--- config.mk ---
export PLATFORM = asap7
export DESIGN_NAME = dual_clcg_sequencer
export DESIGN_NICKNAME = d
export VERILOG_FILES = /design/src/rtl/clcg_pkg.sv /design/src/rtl/clcg_shift_add.sv /design/src/rtl/dual_clcg_sequencer.sv
export SDC_FILE = /design/constraint.sdc
export NUM_CORES = 1
export LEC_CHECK = 0
export ABC_CLOCK_PERIOD_IN_PS = 840
export BUFFER_PORTS_ARGS = -buffer_cell BUFx2_ASAP7_75t_R
export CAP_MARGIN = 20
export CORE_MARGIN = 2
export CORE_UTILIZATION = 41
export CORNER = BC
export DETAILED_ROUTE_END_ITERATION = 12
export GPL_ROUTABILITY_DRIVEN = 1
export GPL_TIMING_DRIVEN = 1
export MAX_ROUTING_LAYER = M5
export SYNTH_ARGS = -nofsm -noshare
export SYNTH_HDL_FRONTEND = slang
export SYNTH_HIERARCHICAL = 1
export SYNTH_MINIMUM_KEEP_SIZE = 0
export SYNTH_SLANG_ARGS = --single-unit
--- constraint.sdc ---
# times in ps, capacitances in fF
create_clock -name clk -period 840 [get_ports clk]
set_clock_uncertainty 15 [all_clocks]
set_input_delay 168 -clock clk [delete_from_list [all_inputs] [get_ports clk]]
set_output_delay 168 -clock clk [all_outputs]
set_load 1 [all_outputs]
--- src/rtl/clcg_pkg.sv ---
// Shared definitions for the dual-CLCG sequencer: FSM state codes, datapath
// opcodes and the full-period configuration check.
package clcg_pkg;

    typedef logic [2:0] state_t;

    localparam state_t IDLE = 3'd0;
    localparam state_t XS   = 3'd1;
    localparam state_t XA   = 3'd2;
    localparam state_t YS   = 3'd3;
    localparam state_t YA   = 3'd4;
    localparam state_t CMP  = 3'd5;
    localparam state_t OUT  = 3'd6;

    typedef logic [1:0] op_t;

    localparam op_t OP_HOLD  = 2'd0;
    localparam op_t OP_SHIFT = 2'd1;
    localparam op_t OP_ADD   = 2'd2;

    // A multiplier 1+2^r reaches full period only when r >= 2.
    localparam int unsigned MIN_FULL_SHIFT = 2;

    // High when the configuration cannot give a full-period sequence.
    function automatic logic cfg_bad(
        input int unsigned ra,
        input int unsigned rb,
        input logic        b1_lsb,
        input logic        b2_lsb
    );
        return (ra < MIN_FULL_SHIFT) || (rb < MIN_FULL_SHIFT) || !b1_lsb || !b2_lsb;
    endfunction

endpackage

--- src/rtl/clcg_shift_add.sv ---
// Shared shifter and adder for both LCGs; sel picks the x or y operand set,
// and op decides whether the shifted value is captured into tmp.
module clcg_shift_add
    import clcg_pkg::*;
#(
    parameter int N  = 16,
    parameter int RW = 4
) (
    input  logic          clk,
    input  logic          rst,
    input  op_t           op,
    input  logic          sel,
    input  logic [N-1:0]  x,
    input  logic [N-1:0]  y,
    input  logic [N-1:0]  b1,
    input  logic [N-1:0]  b2,
    input  logic [RW-1:0] r1,
    input  logic [RW-1:0] r2,
    output logic [N-1:0]  sum
);

    logic [N-1:0]  operand;
    logic [N-1:0]  inc;
    logic [RW-1:0] amt;
    logic [N-1:0]  shifted;
    logic [N-1:0]  tmp;

    // Shift amounts at or beyond the word width push every bit out.
    always_comb begin
        operand = sel ? y  : x;
        inc     = sel ? b2 : b1;
        amt     = sel ? r2 : r1;
        if (32'(amt) >= N) begin
            shifted = '0;
        end else begin
            shifted = operand << amt;
        end
        sum = operand + tmp + inc;
    end

    // tmp is cleared once consumed so a stale product never leaks forward.
    always_ff @(posedge clk or posedge rst) begin
        if (rst) begin
            tmp <= '0;
        end else begin
            case (op)
                OP_SHIFT: tmp <= shifted;
                OP_ADD:   tmp <= '0;
                default:  tmp <= tmp;
            endcase
        end
    end

endmodule

--- src/rtl/dual_clcg_sequencer.sv ---
// Multi-cycle dual-CLCG controller: updates x then y through one shared
// shift/add unit and emits z = (x > y) over a valid/ready handshake.
module dual_clcg_sequencer
    import clcg_pkg::*;
#(
    parameter int N  = 16,
    parameter int RW = 4
) (
    input  logic          clk,
    input  logic          rst,
    input  logic          seed_load,
    input  logic [N-1:0]  x_seed,
    input  logic [N-1:0]  y_seed,
    input  logic [N-1:0]  b1,
    input  logic [N-1:0]  b2,
    input  logic [RW-1:0] r1,
    input  logic [RW-1:0] r2,
    input  logic          start,
    input  logic          out_ready,
    output logic          out_valid,
    output logic          out_bit,
    output logic          busy,
    output logic          cfg_err,
    output logic [N-1:0]  x_state,
    output logic [N-1:0]  y_state
);

    state_t        state;
    logic [N-1:0]  x;
    logic [N-1:0]  y;
    logic [N-1:0]  b1_q;
    logic [N-1:0]  b2_q;
    logic [RW-1:0] r1_q;
    logic [RW-1:0] r2_q;
    logic [N-1:0]  sum;
    op_t           op;
    logic          sel;

    always_comb begin
        op  = OP_HOLD;
        sel = 1'b0;
        case (state)
            XS: op = OP_SHIFT;
            XA: op = OP_ADD;
            YS: begin
                op  = OP_SHIFT;
                sel = 1'b1;
            end
            YA: begin
                op  = OP_ADD;
                sel = 1'b1;
            end
            default: ;
        endcase
    end

    clcg_shift_add #(
        .N  (N),
        .RW (RW)
    ) u_shift_add (
        .clk (clk),
        .rst (rst),
        .op  (op),
        .sel (sel),
        .x   (x),
        .y   (y),
        .b1  (b1_q),
        .b2  (b2_q),
        .r1  (r1_q),
        .r2  (r2_q),
        .sum (sum)
    );

    // Loading takes priority over start in IDLE and is ignored elsewhere.
    always_ff @(posedge clk or posedge rst) begin
        if (rst) begin
            state     <= IDLE;
            x         <= '0;
            y         <= '0;
            b1_q      <= '0;
            b2_q      <= '0;
            r1_q      <= '0;
            r2_q      <= '0;
            out_valid <= 1'b0;
            out_bit   <= 1'b0;
            cfg_err   <= 1'b0;
        end else begin
            case (state)
                IDLE: begin
                    if (seed_load) begin
                        x       <= x_seed;
                        y       <= y_seed;
                        b1_q    <= b1;
                        b2_q    <= b2;
                        r1_q    <= r1;
                        r2_q    <= r2;
                        cfg_err <= cfg_bad(32'(r1), 32'(r2), b1[0], b2[0]);
                    end else if (start) begin
                        state <= XS;
                    end
                end
                XS: state <= XA;
                XA: begin
                    x     <= sum;
                    state <= YS;
                end
                YS: state <= YA;
                YA: begin
                    y     <= sum;
                    state <= CMP;
                end
                CMP: begin
                    out_bit   <= (x > y);
                    out_valid <= 1'b1;
                    state     <= OUT;
                end
                OUT: begin
                    if (out_ready) begin
                        out_valid <= 1'b0;
                        state     <= start ? XS : IDLE;
                    end
                end
                default: state <= IDLE;
            endcase
        end
    end

    assign busy    = (state != IDLE);
    assign x_state = x;
    assign y_state = y;

endmodule

--- asap7_excerpts/config.mk ---
# Excerpt of asap7/config.mk
# The design's config.mk overrides what is set with ?=.
export DONT_USE_CELLS          = *x1p*_ASAP7* *xp*_ASAP7*
export DONT_USE_CELLS          += SDF* ICG*
export MIN_ROUTING_LAYER       ?= M2
export MIN_CLK_ROUTING_LAYER   ?= M4
export MAX_ROUTING_LAYER       ?= M7
--- asap7_excerpts/tech.lef ---
# Excerpt of asap7/lef/asap7_tech_1x_201209.lef
LAYER M1
  TYPE ROUTING ;
  DIRECTION VERTICAL ;
  PITCH 0.036 ;
  WIDTH 0.018 ;
END M1
LAYER M2
  TYPE ROUTING ;
  DIRECTION HORIZONTAL ;
  WIDTH 0.018 ;
  PITCH 0.045 0.036 ;
END M2
LAYER M3
  TYPE ROUTING ;
  DIRECTION VERTICAL ;
  PITCH 0.036 ;
  WIDTH 0.018 ;
END M3
LAYER M4
  TYPE ROUTING ;
  DIRECTION HORIZONTAL ;
  PITCH 0.048 ;
  WIDTH 0.024 ;
END M4
LAYER M5
  TYPE ROUTING ;
  DIRECTION VERTICAL ;
  PITCH 0.048 ;
  WIDTH 0.024 ;
END M5
LAYER M6
  TYPE ROUTING ;
  DIRECTION HORIZONTAL ;
  PITCH 0.064 ;
  WIDTH 0.032 ;
END M6
LAYER M7
  TYPE ROUTING ;
  DIRECTION VERTICAL ;
  PITCH 0.064 ;
  WIDTH 0.032 ;
  TYPE ROUTING ;
  DIRECTION VERTICAL ;
END M7
# Excerpt of asap7/lef/asap7sc7p5t_28_R_1x_220121a.lef
SITE asap7sc7p5t
  CLASS CORE ;
  SIZE 0.054 BY 0.270 ;
END asap7sc7p5t
--- asap7_excerpts/setRC.tcl ---
# Excerpt of asap7/setRC.tcl
# kohm/um and fF/um, for estimates until the routed wires are extracted.
set_layer_rc -layer M2 -resistance 4.62311E-02 -capacitance 1.84542E-01
set_layer_rc -layer M3 -resistance 3.63251E-02 -capacitance 1.53955E-01
set_layer_rc -layer M4 -resistance 2.03083E-02 -capacitance 1.89434E-01
set_layer_rc -layer M5 -resistance 1.93005E-02 -capacitance 1.71593E-01
set_layer_rc -layer M6 -resistance 1.18619E-02 -capacitance 1.76146E-01
set_layer_rc -layer M7 -resistance 1.25311E-02 -capacitance 1.47030E-01
set_wire_rc -signal -resistance 3.23151E-02 -capacitance 1.73323E-01
set_wire_rc -clock -resistance 5.13971E-02 -capacitance 1.44549E-01
--- asap7_excerpts/cells.lib ---
/* An excerpt, not the whole library; the values are those that the flow read. It holds, for a
   selection of cell families, the type with the most instances after synthesis of the first run. It
   also covers part of the worst setup path after layout of the first run. Delay tables are given
   for some arcs of that path, cut to the rows and columns near its slews and loads. Of an arc's
   conditions, only those that set its delay on the path are kept. All files have the units and
   conditions of the first. Other cells, attributes and tables are omitted. */
/* asap7/lib/NLDM/asap7sc7p5t_AO_RVT_FF_nldm_211120.lib.gz */
library (asap7sc7p5t_AO_RVT_FF_nldm_211120) {
  delay_model : table_lookup;
  capacitive_load_unit (1,ff);
  leakage_power_unit : "1pW";
  time_unit : "1ps";
  voltage_unit : "1V";
  input_threshold_pct_fall : 50;
  input_threshold_pct_rise : 50;
  nom_temperature : 0;
  nom_voltage : 0.77;
  output_threshold_pct_fall : 50;
  output_threshold_pct_rise : 50;
  slew_lower_threshold_pct_fall : 10;
  slew_lower_threshold_pct_rise : 10;
  slew_upper_threshold_pct_fall : 90;
  slew_upper_threshold_pct_rise : 90;
  operating_conditions (PVT_0P77V_0C) {
    process : 1;
    temperature : 0;
    voltage : 0.77;
  }
  lu_table_template (delay_template_7x7_x1) {
    variable_1 : input_net_transition;
    variable_2 : total_output_net_capacitance;
  }
  cell (AO21x1_ASAP7_75t_R) {
    area : 0.08748;
    leakage_power () {
      value : 82.0151;
    }
    pin (Y) {
      direction : output;
      function : "(A1 * A2) + (B)";
    }
    pin (A1) {
      direction : input;
      capacitance : 0.620008;
    }
    pin (A2) {
      direction : input;
      capacitance : 0.634173;
    }
    pin (B) {
      direction : input;
      capacitance : 0.634463;
    }
  }
  cell (AOI21x1_ASAP7_75t_R) {
    area : 0.11664;
    pin (Y) {
      direction : output;
      function : "(!A1 * !B) + (!A2 * !B)";
      timing () {
        related_pin : "B";
        timing_sense : negative_unate;
        timing_type : combinational;
        when : "(A1 * !A2)";
        cell_rise (delay_template_7x7_x1) {
          index_1 ("10, 20");
          index_2 ("0.36, 0.72, 1.44");
          values ( \
            "8.05003, 9.04459, 10.9626", \
            "10.1169, 11.4443, 13.8547" \
          );
        }
      }
    }
    pin (A1) {
      direction : input;
      capacitance : 1.23979;
    }
    pin (A2) {
      direction : input;
      capacitance : 1.08977;
    }
    pin (B) {
      direction : input;
      capacitance : 1.24162;
    }
  }
}
/* asap7/lib/NLDM/asap7sc7p5t_INVBUF_RVT_FF_nldm_220122.lib.gz */
library (asap7sc7p5t_INVBUF_RVT_FF_nldm_211120) {
  cell (INVx1_ASAP7_75t_R) {
    area : 0.04374;
    leakage_power () {
      value : 32.6162;
    }
    pin (Y) {
      direction : output;
      function : "!A";
    }
    pin (A) {
      direction : input;
      capacitance : 0.683716;
    }
  }
}
/* asap7/lib/NLDM/asap7sc7p5t_OA_RVT_FF_nldm_211120.lib.gz */
library (asap7sc7p5t_OA_RVT_FF_nldm_211120) {
  lu_table_template (delay_template_7x7_x1) {
    variable_1 : input_net_transition;
    variable_2 : total_output_net_capacitance;
  }
  cell (OA211x2_ASAP7_75t_R) {
    area : 0.11664;
    pin (Y) {
      direction : output;
      function : "(A1 * B * C) + (A2 * B * C)";
      timing () {
        related_pin : "B";
        timing_sense : positive_unate;
        timing_type : combinational;
        when : "(A1 * A2 * C)";
        cell_fall (delay_template_7x7_x1) {
          index_1 ("10, 20, 40");
          index_2 ("1.44, 2.88");
          values ( \
            "27.1545, 30.0301", \
            "30.2822, 33.1619", \
            "37.2423, 40.0897" \
          );
        }
      }
    }
    pin (A1) {
      direction : input;
      capacitance : 0.541166;
    }
    pin (A2) {
      direction : input;
      capacitance : 0.570419;
    }
    pin (B) {
      direction : input;
      capacitance : 0.437017;
    }
    pin (C) {
      direction : input;
      capacitance : 0.447261;
    }
  }
  cell (OA21x2_ASAP7_75t_R) {
    area : 0.10206;
    leakage_power () {
      value : 118.393;
    }
    pin (Y) {
      direction : output;
      function : "(A1 * B) + (A2 * B)";
    }
    pin (A1) {
      direction : input;
      capacitance : 0.618357;
    }
    pin (A2) {
      direction : input;
      capacitance : 0.64849;
    }
    pin (B) {
      direction : input;
      capacitance : 0.636321;
    }
  }
}
/* asap7/lib/NLDM/asap7sc7p5t_SIMPLE_RVT_FF_nldm_211120.lib.gz */
library (asap7sc7p5t_SIMPLE_RVT_FF_nldm_250407) {
  lu_table_template (delay_template_7x7) {
    variable_1 : input_net_transition;
    variable_2 : total_output_net_capacitance;
  }
  cell (AND2x2_ASAP7_75t_R) {
    area : 0.08748;
    pin (Y) {
      direction : output;
      function : "(A * B)";
      timing () {
        related_pin : "A";
        timing_sense : positive_unate;
        timing_type : combinational;
        cell_rise (delay_template_7x7) {
          index_1 ("10, 20, 40, 80");
          index_2 ("23.04, 46.08, 92.16");
          values ( \
            "45.7243, 76.1816, 136.974", \
            "47.51, 77.9639, 138.773", \
            "50.2666, 80.7151, 141.524", \
            "53.8928, 84.4278, 145.21" \
          );
        }
      }
    }
    pin (A) {
      direction : input;
      capacitance : 0.565527;
    }
    pin (B) {
      direction : input;
      capacitance : 0.577011;
    }
  }
  cell (MAJx2_ASAP7_75t_R) {
    area : 0.13122;
    pin (Y) {
      direction : output;
      function : "(A * B) + (A * C) + (B * C)";
      timing () {
        related_pin : "C";
        timing_sense : positive_unate;
        timing_type : combinational;
        when : "(!A * B)";
        cell_fall (delay_template_7x7) {
          index_1 ("10, 20, 40");
          index_2 ("1.44, 2.88");
          values ( \
            "20.8327, 23.3755", \
            "23.2751, 25.8125", \
            "27.2151, 29.8201" \
          );
        }
      }
    }
    pin (A) {
      direction : input;
      capacitance : 0.660089;
    }
    pin (B) {
      direction : input;
      capacitance : 1.2507;
    }
    pin (C) {
      direction : input;
      capacitance : 1.07706;
    }
  }
  cell (NAND2x1_ASAP7_75t_R) {
    area : 0.08748;
    pin (Y) {
      direction : output;
      function : "(!A) + (!B)";
      timing () {
        related_pin : "B";
        timing_sense : negative_unate;
        timing_type : combinational;
        cell_rise (delay_template_7x7) {
          index_1 ("40, 80");
          index_2 ("1.44, 2.88");
          values ( \
            "16.99, 22.7989", \
            "23.0692, 30.6842" \
          );
        }
      }
    }
    pin (A) {
      direction : input;
      capacitance : 1.07898;
    }
    pin (B) {
      direction : input;
      capacitance : 1.08055;
    }
  }
  cell (OR2x2_ASAP7_75t_R) {
    area : 0.08748;
    cell_leakage_power : 106.799;
    leakage_power () {
      value : 106.799;
    }
    pin (Y) {
      direction : output;
      function : "(A) + (B)";
    }
    pin (A) {
      direction : input;
      capacitance : 0.574119;
    }
    pin (B) {
      direction : input;
      capacitance : 0.572042;
    }
  }
}
/* asap7/lib/NLDM/asap7sc7p5t_SEQ_RVT_FF_nldm_220123.lib */
library (asap7sc7p5t_SEQ_RVT_FF_nldm_220123) {
  cell (DFFASRHQNx1_ASAP7_75t_R) {
    area : 0.37908;
    leakage_power () {
      value : 190.671;
    }
    pin (QN) {
      direction : output;
      function : "IQN";
    }
    pin (CLK) {
      direction : input;
      capacitance : 0.503152;
    }
    pin (D) {
      direction : input;
      capacitance : 0.623429;
    }
    pin (RESETN) {
      direction : input;
      capacitance : 0.802909;
    }
    pin (SETN) {
      direction : input;
      capacitance : 1.16446;
    }
    ff (IQN,IQNN) {
      clear : "!SETN";
      clocked_on : "CLK";
      next_state : "!D";
      preset : "!RESETN";
    }
  }
}
The excerpt's cells in the synthesized netlist of the first run
- cells by type (cell ; count ; area of all instances (µm²)):
    INVx1 ; 142 ; 6.211
    DFFASRHQNx1 ; 94 ; 35.634
    OA21x2 ; 67 ; 6.838
    OR2x2 ; 67 ; 5.861
    OA211x2 ; 59 ; 6.882
    AO21x1 ; 51 ; 4.461
    AND2x2 ; 49 ; 4.287
    NAND2x1 ; 36 ; 3.149
    AOI21x1 ; 20 ; 2.333
    MAJx2 ; 16 ; 2.100
    other types (29) ; 204 ; 25.661
    all cells ; 805 ; 103.416

Cell delays on the worst setup path of the routed design of the first run
With extracted wires. A load is pins plus wire; the timer also models wire resistance, so a delay can differ from the table's value at that load.
- path type: reg2reg
- launch clock arrival: 50.0 ps
- arc by arc (cell ; pins ; transitions ; wire delay to the input (ps) ; input transition (ps) ; fanout ; load capacitance (fF) ; cell delay (ps)):
    DFFASRHQNx1 ; CLK to QN ; rise to fall ; 0.0 ; 23.0 ; 15 ; 11.79 ; 76.7
    INVx1 ; A to Y ; fall to rise ; 1.9 ; 71.8 ; 4 ; 2.69 ; 26.2
    AND2x2 ; A to Y ; rise to rise ; 0.2 ; 32.7 ; 32 ; 30.17 ; 55.3
    AO21x1 ; B to Y ; rise to rise ; 2.1 ; 101.1 ; 37 ; 31.21 ; 97.6
    INVx4 ; A to Y ; rise to fall ; 2.4 ; 200.9 ; 39 ; 33.72 ; 53.1
    AO21x1 ; A1 to Y ; fall to fall ; 14.0 ; 106.2 ; 3 ; 2.19 ; 36.2
    INVx1 ; A to Y ; fall to rise ; 0.1 ; 16.2 ; 1 ; 2.29 ; 12.9
    FAx1 ; B to SN ; rise to fall ; 0.1 ; 17.7 ; 3 ; 2.93 ; 57.0
    NAND2x1 ; B to Y ; fall to rise ; 0.2 ; 61.4 ; 1 ; 2.13 ; 23.4
    FAx1 ; A to CON ; rise to fall ; 0.1 ; 27.4 ; 2 ; 2.20 ; 21.8
    MAJx2 ; C to Y ; fall to fall ; 0.2 ; 39.0 ; 2 ; 1.90 ; 27.8
    AO221x1 ; B2 to Y ; fall to fall ; 0.1 ; 10.2 ; 1 ; 1.08 ; 22.1
    NAND2x1 ; A to Y ; fall to rise ; 0.1 ; 10.7 ; 3 ; 2.95 ; 15.6
    OA211x2 ; A1 to Y ; rise to rise ; 0.3 ; 23.0 ; 2 ; 1.98 ; 25.2
    OA21x2 ; A2 to Y ; rise to rise ; 0.1 ; 11.9 ; 1 ; 1.10 ; 16.5
    XNOR2x2 ; B to Y ; rise to rise ; 0.1 ; 7.6 ; 2 ; 1.75 ; 21.5
    NAND2x1 ; A to Y ; rise to fall ; 0.1 ; 9.8 ; 1 ; 0.51 ; 6.0
    OA211x2 ; B to Y ; fall to fall ; 0.0 ; 17.8 ; 1 ; 1.28 ; 29.2
    AOI21x1 ; B to Y ; fall to rise ; 0.1 ; 11.7 ; 1 ; 0.69 ; 9.4
- arrival time: 706.0 ps
- required time: 862.1 ps
- setup slack: 156.2 ps

==> results of run 1 <==
[logic make-up (layout without fill, tap and decap cells)]
logic type / Yosys count / count (layout) / share of synthesized area (%)
and+or+nand+nor: 195 / 195 / 16.7
AOI/OAI and AO/OA: 252 / 252 / 27.2
xor gates and xnor gates: 39 / 39 / 6.10
other: 2 / 94 / 0.0846
buffers and inverters: 191 / 276 / 10.2
adders and majority gates: 32 / 32 / 5.19
DFF: 94 / 94 / 34.5
[worst max-delay path, delay by kind of cell, from the launching register on]
family,cells,cell delay (ps)
flip-flops,1,77
adder cells (fa/ha/maj),3,107
buffers and inverters,3,92
XOR/XNOR,1,22
AO/OA/AOI/OAI,7,236
AND/OR/NAND/NOR,4,100
[stage by stage]
| step | cells | hold slack, ps |
|---|---|---|
| CTS | 1098 | 25.0 |
| global route | 1098 | 26.5 |
| finish | 1098 | 25.0 |
| global placement | 1082 | 24.1 |
| floorplan | 897 | 23.2 |
| detailed placement | 1082 | 24.6 |
[cells in the mapped netlist, drive strengths merged, types with 2 or more instances]
| library cell | count | area, um^2 |
|---|---|---|
| INV | 146 | 6.47 |
| DFFASRHQN | 94 | 35.6 |
| OA21 | 67 | 6.84 |
| OR2 | 67 | 5.86 |
| AO21 | 60 | 5.38 |
| OA211 | 59 | 6.88 |
| AND2 | 52 | 4.72 |
| BUF | 45 | 4.11 |
| NAND2 | 36 | 3.15 |
| XNOR2 | 26 | 4.23 |
| AOI21 | 20 | 2.33 |
| FA | 16 | 3.27 |
| MAJ | 16 | 2.10 |
| OR3 | 16 | 1.40 |
| AND3 | 15 | 1.31 |
| AO221 | 15 | 2.22 |
| XOR2 | 13 | 2.08 |
| AO22 | 12 | 1.57 |
| AOI22 | 6 | 0.875 |
| AO32 | 5 | 0.583 |
| NOR2 | 5 | 0.437 |
| AO222 | 3 | 0.525 |
| AND4 | 2 | 0.204 |
| AND5 | 2 | 0.233 |
| OAI21 | 2 | 0.233 |
| TIEHI | 2 | 0.0875 |
[how the worst max path moves through the flow]
stage | cells after the start | to | from
finish | 18 | y_state[15] | state[2]
global route | 18 | y_state[15] | state[2]
CTS | 18 | y_state[15] | state[2]
detailed placement | 18 | y_state[15] | state[2]
global placement | 18 | y_state[15] | state[2]
floorplan | 22 | y_state[15] | state[0]
[cell type report]
class | count | area (um^2) | share of cell area (%)
flip-flops and latches | 94 | 35.6 | 30.4
well taps | 116 | 3.38 | 2.88
clock inverters | 7 | 1.30 | 1.11
inverters | 146 | 6.49 | 5.53
multi-input cells | 518 | 57.1 | 48.7
clock buffers | 9 | 0.919 | 0.783
repair buffers | 114 | 8.34 | 7.11
tie cells | 94 | 4.11 | 3.51
[sequential cells by signal, indices dropped and copies added, names as in the netlist, 3 cells and up]
name and count:
r1_q 4, u_shift_add/tmp 16, b2_q 16, x_state 16, state 3, y_state 16, b1_q 16, r2_q 4
[per-layer routing]
layer	track usage [%]	routed length, um
M2	18.2	1010
M5	2.24	103
M6	-	0
M3	15.4	1230
M4	2.47	229
M7	-	0
==> impl_metrics.yaml, run 1 <==
place:
  buffer_ports.inserted: 112
  postPlaceCellArea_um2: 115
  placement.setup.worst_slack_ps: 165
  dpl.hpwl_um: 2050
  final_weighted_congestion_in_routability_driven_placement: 0.709
logic_synthesis:
  syn-cell-area_um2: 103
  synth.distinct_cells: 39
  ys.flop_type: "DFFASRHQNx1_ASAP7_75t_R"
  yosysWarnings: 33
  synth_cells: 805
  synth_seq_cells: 94
  yosysSeqAreaShare_pct: 34.5
  post_synth.cell_area_avg_um2: 0.128
  async_flop_share_pct: 100
floorplan:
  dieArea_um2: 395
  core_area_um2: 248
  fp.dieH_um: 19.9
  floorplan.initialDensity_pct: 41.7
  number_of_standard_cell_rows_in_the_floorplan: 58
  die_w_um: 19.9
  io_pins: 113
critical_path:
  critical_path.slowest_cell: "AO21x1_ASAP7_75t_R"
  worst_reg_to_reg_path_cell_count: 18
  rr_endpoint: "y_state[15]"
  worst_ep_arrival_time_ps: 706
  timing.critical_path.to_type: "flop"
  setup.worst_path.start_class: "flop"
  crit_reg_reg_startpoint: "state[2]"
  kind_of_critical_path: "flop to flop"
  crit_path_max_incr_delay_ps: 98
  setup.reg_to_reg.worst_slack_ps: 156
  worst_path_most_repeated_cell: "NAND2x1_ASAP7_75t_R"
  critPathMaxFanout: 39
  crit_chain: "INVx1 -> AND2x2 -> AO21x1 -> INVx4 -> AO21x1 -> INVx1 -> FAx1 -> NAND2x1 -> FAx1 -> MAJx2 -> AO221x1 -> NAND2x1 -> OA211x2 -> OA21x2 -> XNOR2x2 -> NAND2x1 -> OA211x2 -> AOI21x1"
  worstPathRequired_ps: 862
grt:
  grt_usage_pct: 10.2
  grt_first_pass_wirelength_um: 3880
  grt_remaining_overflow: 0
  grt_start_max_net_pins: 65
  vias_in_the_first_global_route: 6937
worst_hold_path:
  worst_hold_path.num_cells: 1
  timing.hold.worst_endpoint: "cfg_err"
  hold_path.startpoint: "cfg_err"
  min-delay-path-class: "flop to flop"
final_layout:
  filler_cell_count: 1403
  flow.area_growth_from_synthesis_pct: 13.4
  layout-drive-gt1-share_pct: 45.5
  antenna_cells: 0
  finish.utilization_pct: 47.3
  final_cell_area_um2: 117
  layout_common_cells: "INVx1_ASAP7_75t_R (141), BUFx2_ASAP7_75t_R (112), DFFASRHQNx1_ASAP7_75t_R (94), TIEHIx1_ASAP7_75t_R (94)"
  number_of_nets_in_the_final_layout: 1070
  layout_commonest_cell: "INVx1_ASAP7_75t_R"
sta:
  drv_slew: 0
  slew_worst_pin_ps: 219
  maxClockFrequency_ghz: 1.46
  setup-tns-final_ps: 0
  setup_slack_ps: 156
  timing_hold_violations_final: 0
  grt_setup_unrepaired: "false"
  setup_viol: 0
  timing.max_slew.rel_slack_pct: 31.5
  min_period_ps: 684
  fin_crit_sh_pct: 81.4
clock_tree:
  worst_setup_hold_path_clk_slew_ps: 25
  cts_resized: 0
  cts_buffers: 9
  post_cts_hold_buffer_count: 0
  tritoncts: "built"
  clk_latency_ps: 52
  max-clock-path-buffers: 2
  postCtsSetupBuffers: 0
  htreeDepth: 3
  clock_sink_count: 94
  root_buffer: "BUFx4_ASAP7_75t_R"
drt:
  post_detailed_routing_wire_length_um: 2570
  route.detailed.wl_per_inst_um: 2.34
  drc: 0
  drtPass1Iterations: 4
  drt_first_iter_violations: 250
  routed_via_density: 7.06
  drtAntennaViolNets: 0
  detailroute.via_count: 7753
run_status:
  status: "finished clean"
run:
  maxCapViolations: 0
Power of run 1 is not shown: default switching activity piles up to over one toggle a cycle in this logic, so the estimate is an artifact.
==> run 2: changes to the inputs <==
--- a/config.mk
+++ b/config.mk
@@ -5,7 +5,7 @@
 export SDC_FILE = /design/constraint.sdc
 export NUM_CORES = 1
 export LEC_CHECK = 0
-export ABC_CLOCK_PERIOD_IN_PS = 840
+export ABC_CLOCK_PERIOD_IN_PS = 670
 export BUFFER_PORTS_ARGS = -buffer_cell BUFx2_ASAP7_75t_R
 export CAP_MARGIN = 20
 export CORE_MARGIN = 2
==> constraint.sdc (replaced) <==
# times in ps, capacitances in fF
create_clock -name clk -period 670 [get_ports clk]
set_clock_uncertainty 15 [all_clocks]
set_input_delay 134 -clock clk [delete_from_list [all_inputs] [get_ports clk]]
set_output_delay 134 -clock clk [all_outputs]
set_load 1 [all_outputs]
==> impl_metrics.yaml, run 2 (synthesized netlist as in run 1, its figures left out) <==
floorplan:
  fp.dieH_um: 19.9
  number_of_standard_cell_rows_in_the_floorplan: 58
  core_area_um2: 248
  dieArea_um2: 395
  die_w_um: 19.9
  floorplan.initialDensity_pct: 41.7
  io_pins: 113
run_status:
  status: "finished clean"
drt:
  route.detailed.wl_per_inst_um: 2.34
  detailroute.via_count: 7666
  drt_first_iter_violations: 207
  routed_via_density: 6.97
  drtAntennaViolNets: 0
  drc: 0
  drtPass1Iterations: 4
  post_detailed_routing_wire_length_um: 2580
clock_tree:
  clk_latency_ps: 52
  tritoncts: "built"
  htreeDepth: 3
  clock_sink_count: 94
  post_cts_hold_buffer_count: 0
  root_buffer: "BUFx4_ASAP7_75t_R"
  worst_setup_hold_path_clk_slew_ps: 25
  max-clock-path-buffers: 2
  postCtsSetupBuffers: 0
  cts_buffers: 9
  cts_resized: 0
sta:
  min_period_ps: 608
  timing_hold_violations_final: 0
  setup-tns-final_ps: 0
  grt_setup_unrepaired: "false"
  setup_viol: 0
  timing.max_slew.rel_slack_pct: 32.2
  fin_crit_sh_pct: 90.7
  maxClockFrequency_ghz: 1.65
  slew_worst_pin_ps: 217
  drv_slew: 0
grt:
  vias_in_the_first_global_route: 6840
  grt_first_pass_wirelength_um: 3850
  grt_start_max_net_pins: 65
  grt_remaining_overflow: 0
  grt_usage_pct: 10.2
critical_path:
  crit_reg_reg_startpoint: "state[2]"
  worst_ep_arrival_time_ps: 629
  worst_path_most_repeated_cell: "AO21x1_ASAP7_75t_R"
  critPathMaxFanout: 39
  timing.critical_path.to_type: "flop"
  worst_reg_to_reg_path_cell_count: 16
  kind_of_critical_path: "flop to flop"
  setup.reg_to_reg.worst_slack_ps: 62
  worstPathRequired_ps: 691
  crit_chain: "INVx1 -> AND2x2 -> AO21x1 -> INVx4 -> AO21x2 -> FAx1 -> NAND2x1 -> AO31x2 -> AO21x1 -> OA211x2 -> OR3x1 -> AO21x1 -> XOR2x2 -> NAND2x1 -> OA211x2 -> AOI21x1"
  setup.worst_path.start_class: "flop"
  crit_path_max_incr_delay_ps: 81
  critical_path.slowest_cell: "FAx1_ASAP7_75t_R"
  rr_endpoint: "y_state[12]"
final_layout:
  final_cell_area_um2: 118
  stdcell_count: 1100
  flow.area_growth_from_synthesis_pct: 13.7
  layout_common_cells: "INVx1_ASAP7_75t_R (141), BUFx2_ASAP7_75t_R (112), DFFASRHQNx1_ASAP7_75t_R (94), TIEHIx1_ASAP7_75t_R (94)"
  antenna_cells: 0
  layout_commonest_cell: "INVx1_ASAP7_75t_R"
  number_of_nets_in_the_final_layout: 1072
  layout-drive-gt1-share_pct: 45.6
place:
  dpl.hpwl_um: 2060
  postPlaceCellArea_um2: 115
  final_weighted_congestion_in_routability_driven_placement: 0.661
  placed_cells: 1084
  buffer_ports.inserted: 112
worst_hold_path:
  min-delay-path-class: "flop to flop"
  worst_hold_path.num_cells: 1
  timing.hold.worst_endpoint: "cfg_err"
  hold_path.startpoint: "cfg_err"
run:
  maxCapViolations: 0
[run 2: worst max-delay path: cells and delay by family, from the launching register on]
kind	cells	cell delay [ps]
and+or+nand+nor	4	72
adders and majority gates	1	81
xor gates and xnor gates	1	26
AOI/OAI and AO/OA	8	229
buffers and inverters	2	74
DFF	1	78
[run 2: how the worst max path moves through the flow]
stage / slack (ps) / from / cells after the start / endpoint
2_1_floorplan: 128 / state[0] / 22 / y_state[15]
3_3_place_gp: 78 / state[2] / 18 / y_state[15]
3_5_place_dp: 70 / state[2] / 16 / y_state[12]
4_1_cts: 66 / state[2] / 16 / y_state[12]
5_1_grt: 40 / state[2] / 18 / y_state[15]
6_report: 62 / state[2] / 16 / y_state[12]
[run 2: per-layer routing]
metal / GRT usage, % / wire (um) / vias to the layer above
M4: 2.49 / 224 / 84
M3: 15.5 / 1240 / 426
M2: 17.9 / 1010 / 4274
M5: 2.19 / 104 / 0
M1: - / - / 2882
M6: - / 0 / 0
M7: - / 0 / -
[run 2: layout make-up]
class | count | area, um^2
Inverter | 146 | 6.49
Tie cell | 94 | 4.11
Fill cell | 1397 | 130
Multi-Input combinational cell | 518 | 57.1
Clock inverter | 7 | 1.41
Clock buffer | 9 | 0.919
Tap cell | 116 | 3.38
Sequential cell | 94 | 35.6
Timing Repair Buffer | 116 | 8.51
[run 2: per-stage QoR]
step	worst slack (ps)	util [%]	hold slack, ps
after CTS	66.3	47.5	25.0
final	62.2	47.5	24.6
after detailed placement	70.4	46.5	24.6
after global placement	78.3	46.5	24.2
after global routing	39.8	47.5	26.0
after floorplan	128	-	23.2
Power of run 2 is left out for the same reason.
==> run 3: changes to the inputs <==
--- a/config.mk
+++ b/config.mk
@@ -9,12 +9,13 @@
 export BUFFER_PORTS_ARGS = -buffer_cell BUFx2_ASAP7_75t_R
 export CAP_MARGIN = 20
 export CORE_MARGIN = 2
-export CORE_UTILIZATION = 41
+export CORE_UTILIZATION = 55
 export CORNER = BC
 export DETAILED_ROUTE_END_ITERATION = 12
 export GPL_ROUTABILITY_DRIVEN = 1
 export GPL_TIMING_DRIVEN = 1
 export MAX_ROUTING_LAYER = M5
+export PLACE_DENSITY = 0.78
 export SYNTH_ARGS = -nofsm -noshare
 export SYNTH_HDL_FRONTEND = slang
 export SYNTH_HIERARCHICAL = 1
==> impl_metrics.yaml, run 3 (synthesized netlist as in run 1, its figures left out) <==
sta:
  slew_worst_pin_ps: 214
  maxClockFrequency_ghz: 1.76
  fin_crit_sh_pct: 84.7
  timing.max_slew.rel_slack_pct: 33.0
  min_period_ps: 568
  hold_ws_ps: 26.0
  setup_viol: 0
  drv_slew: 0
  setup-tns-final_ps: 0
  grt_setup_unrepaired: "false"
  timing_hold_violations_final: 0
grt:
  grt_usage_pct: 11.7
  grt_start_max_net_pins: 65
  grt_first_pass_wirelength_um: 3670
  grt_remaining_overflow: 0
  vias_in_the_first_global_route: 7037
floorplan:
  floorplan.initialDensity_pct: 56.3
  die_w_um: 17.7
  dieArea_um2: 314
  fp.dieH_um: 17.7
  io_pins: 113
  core_area_um2: 184
  number_of_standard_cell_rows_in_the_floorplan: 50
critical_path:
  worst_path_most_repeated_cell: "NAND2x1_ASAP7_75t_R"
  worst_setup_path_startpoint: "state[2]"
  worst_ep_arrival_time_ps: 589
  buffers_inverters_on_critical_path: 3
  setup.worst_path.start_class: "flop"
  crit_chain: "INVx1 -> AND2x2 -> AO21x1 -> INVx4 -> AO21x1 -> INVx1 -> FAx1 -> NAND2x1 -> FAx1 -> MAJx2 -> AO221x1 -> NAND2x1 -> OA211x2 -> OA21x2 -> XNOR2x2 -> NAND2x1 -> OA211x2 -> AOI21x1"
  critical_path.slowest_cell: "DFFASRHQNx1_ASAP7_75t_R"
  worstPathRequired_ps: 691
  crit_family: "compound AO/OA/AOI/OAI gates"
  kind_of_critical_path: "flop to flop"
  critPathMaxFanout: 39
  crit_reg_reg_startpoint: "state[2]"
  crit_path_max_incr_delay_ps: 77
  timing.critical_path.to_type: "flop"
clock_tree:
  max-clock-path-buffers: 2
  cts_buffers: 9
  post_cts_hold_buffer_count: 0
  clk_latency_ps: 52
  postCtsSetupBuffers: 0
  htreeDepth: 3
  clock_sink_count: 94
  root_buffer: "BUFx4_ASAP7_75t_R"
  worst_setup_hold_path_clk_slew_ps: 24
  cts_resized: 0
  tritoncts: "built"
place:
  dpl.hpwl_um: 1930
  final_weighted_congestion_in_routability_driven_placement: 0.713
  buffer_ports.inserted: 112
final_layout:
  flow.area_growth_from_synthesis_pct: 13.2
  layout-drive-gt1-share_pct: 45.6
  antenna_cells: 0
  layout_commonest_cell: "INVx1_ASAP7_75t_R"
  layout_common_cells: "INVx1_ASAP7_75t_R (141), BUFx2_ASAP7_75t_R (112), DFFASRHQNx1_ASAP7_75t_R (94), TIEHIx1_ASAP7_75t_R (94)"
  number_of_nets_in_the_final_layout: 1072
  filler_cell_count: 1076
drt:
  drc: 0
  wl_m2_um: 860
  drtAntennaViolNets: 0
  detailroute.wirelength.m3_um: 1170
  m4WireLength_um: 267
  drt_first_iter_violations: 265
  post_detailed_routing_wire_length_um: 2390
  route.detailed.wl_per_inst_um: 2.21
  drtPass1Iterations: 4
  detailroute.via_count: 7754
  routed_via_density: 7.15
run_status:
  status: "finished clean"
run:
  maxCapViolations: 0
worst_hold_path:
  min-delay-path-class: "flop to flop"
  hold_path.startpoint: "cfg_err"
[run 3: cell types whose count changed in the layout (fill, tap and decap cells not counted)]
cell | before | now
CKINVDCx5p33_ASAP7_75t_R | 0 | 1
CKINVDCx6p67_ASAP7_75t_R | 3 | 2
INVx4_ASAP7_75t_R | 4 | 3
INVx5_ASAP7_75t_R | 1 | 2
[run 3: cell type report]
cell class	instances	area [um^2]	share of cell area [%]
multi-input cells	518	57.1	48.8
flip-flops and latches	94	35.6	30.4
repair buffers	116	8.51	7.27
inverters	146	6.49	5.54
tie cells	94	4.11	3.51
well taps	100	2.92	2.49
clock inverters	7	1.40	1.20
clock buffers	9	0.919	0.784
[run 3: final timing paths]
check | slack, ps | endpoint | cells after the start
max | 102 | y_state[15] | 18
min | 26 | cfg_err | 1
max reg2reg | 102 | y_state[15] | 18
min reg2reg | 26 | cfg_err | 1
max in group asynchronous | 448 | x_state[10] | 3
min in group asynchronous | 80 | cfg_err | 2
[run 3: stage by stage]
| stage | util, % | setup WS (ps) | instances | cell area (um^2) |
|---|---|---|---|---|
| 2_1_floorplan | - | 128 | 897 | 107 |
| 3_3_place_gp | 62.5 | 119 | 1068 | 115 |
| 3_5_place_dp | 62.5 | 114 | 1068 | 115 |
| 4_1_cts | 63.7 | 109 | 1084 | 117 |
| 5_1_grt | 63.7 | 84.1 | 1084 | 117 |
| 6_report | 63.7 | 102 | 1084 | 117 |
[run 3: layer usage]
layer  track usage, %  share of wire, %
M7                  -                 0
M6                  -                 0
M3               18.4                49
M4               2.47                11
M2               20.4                36
M5               2.60               4.0
Power of run 3 is left out for the same reason.
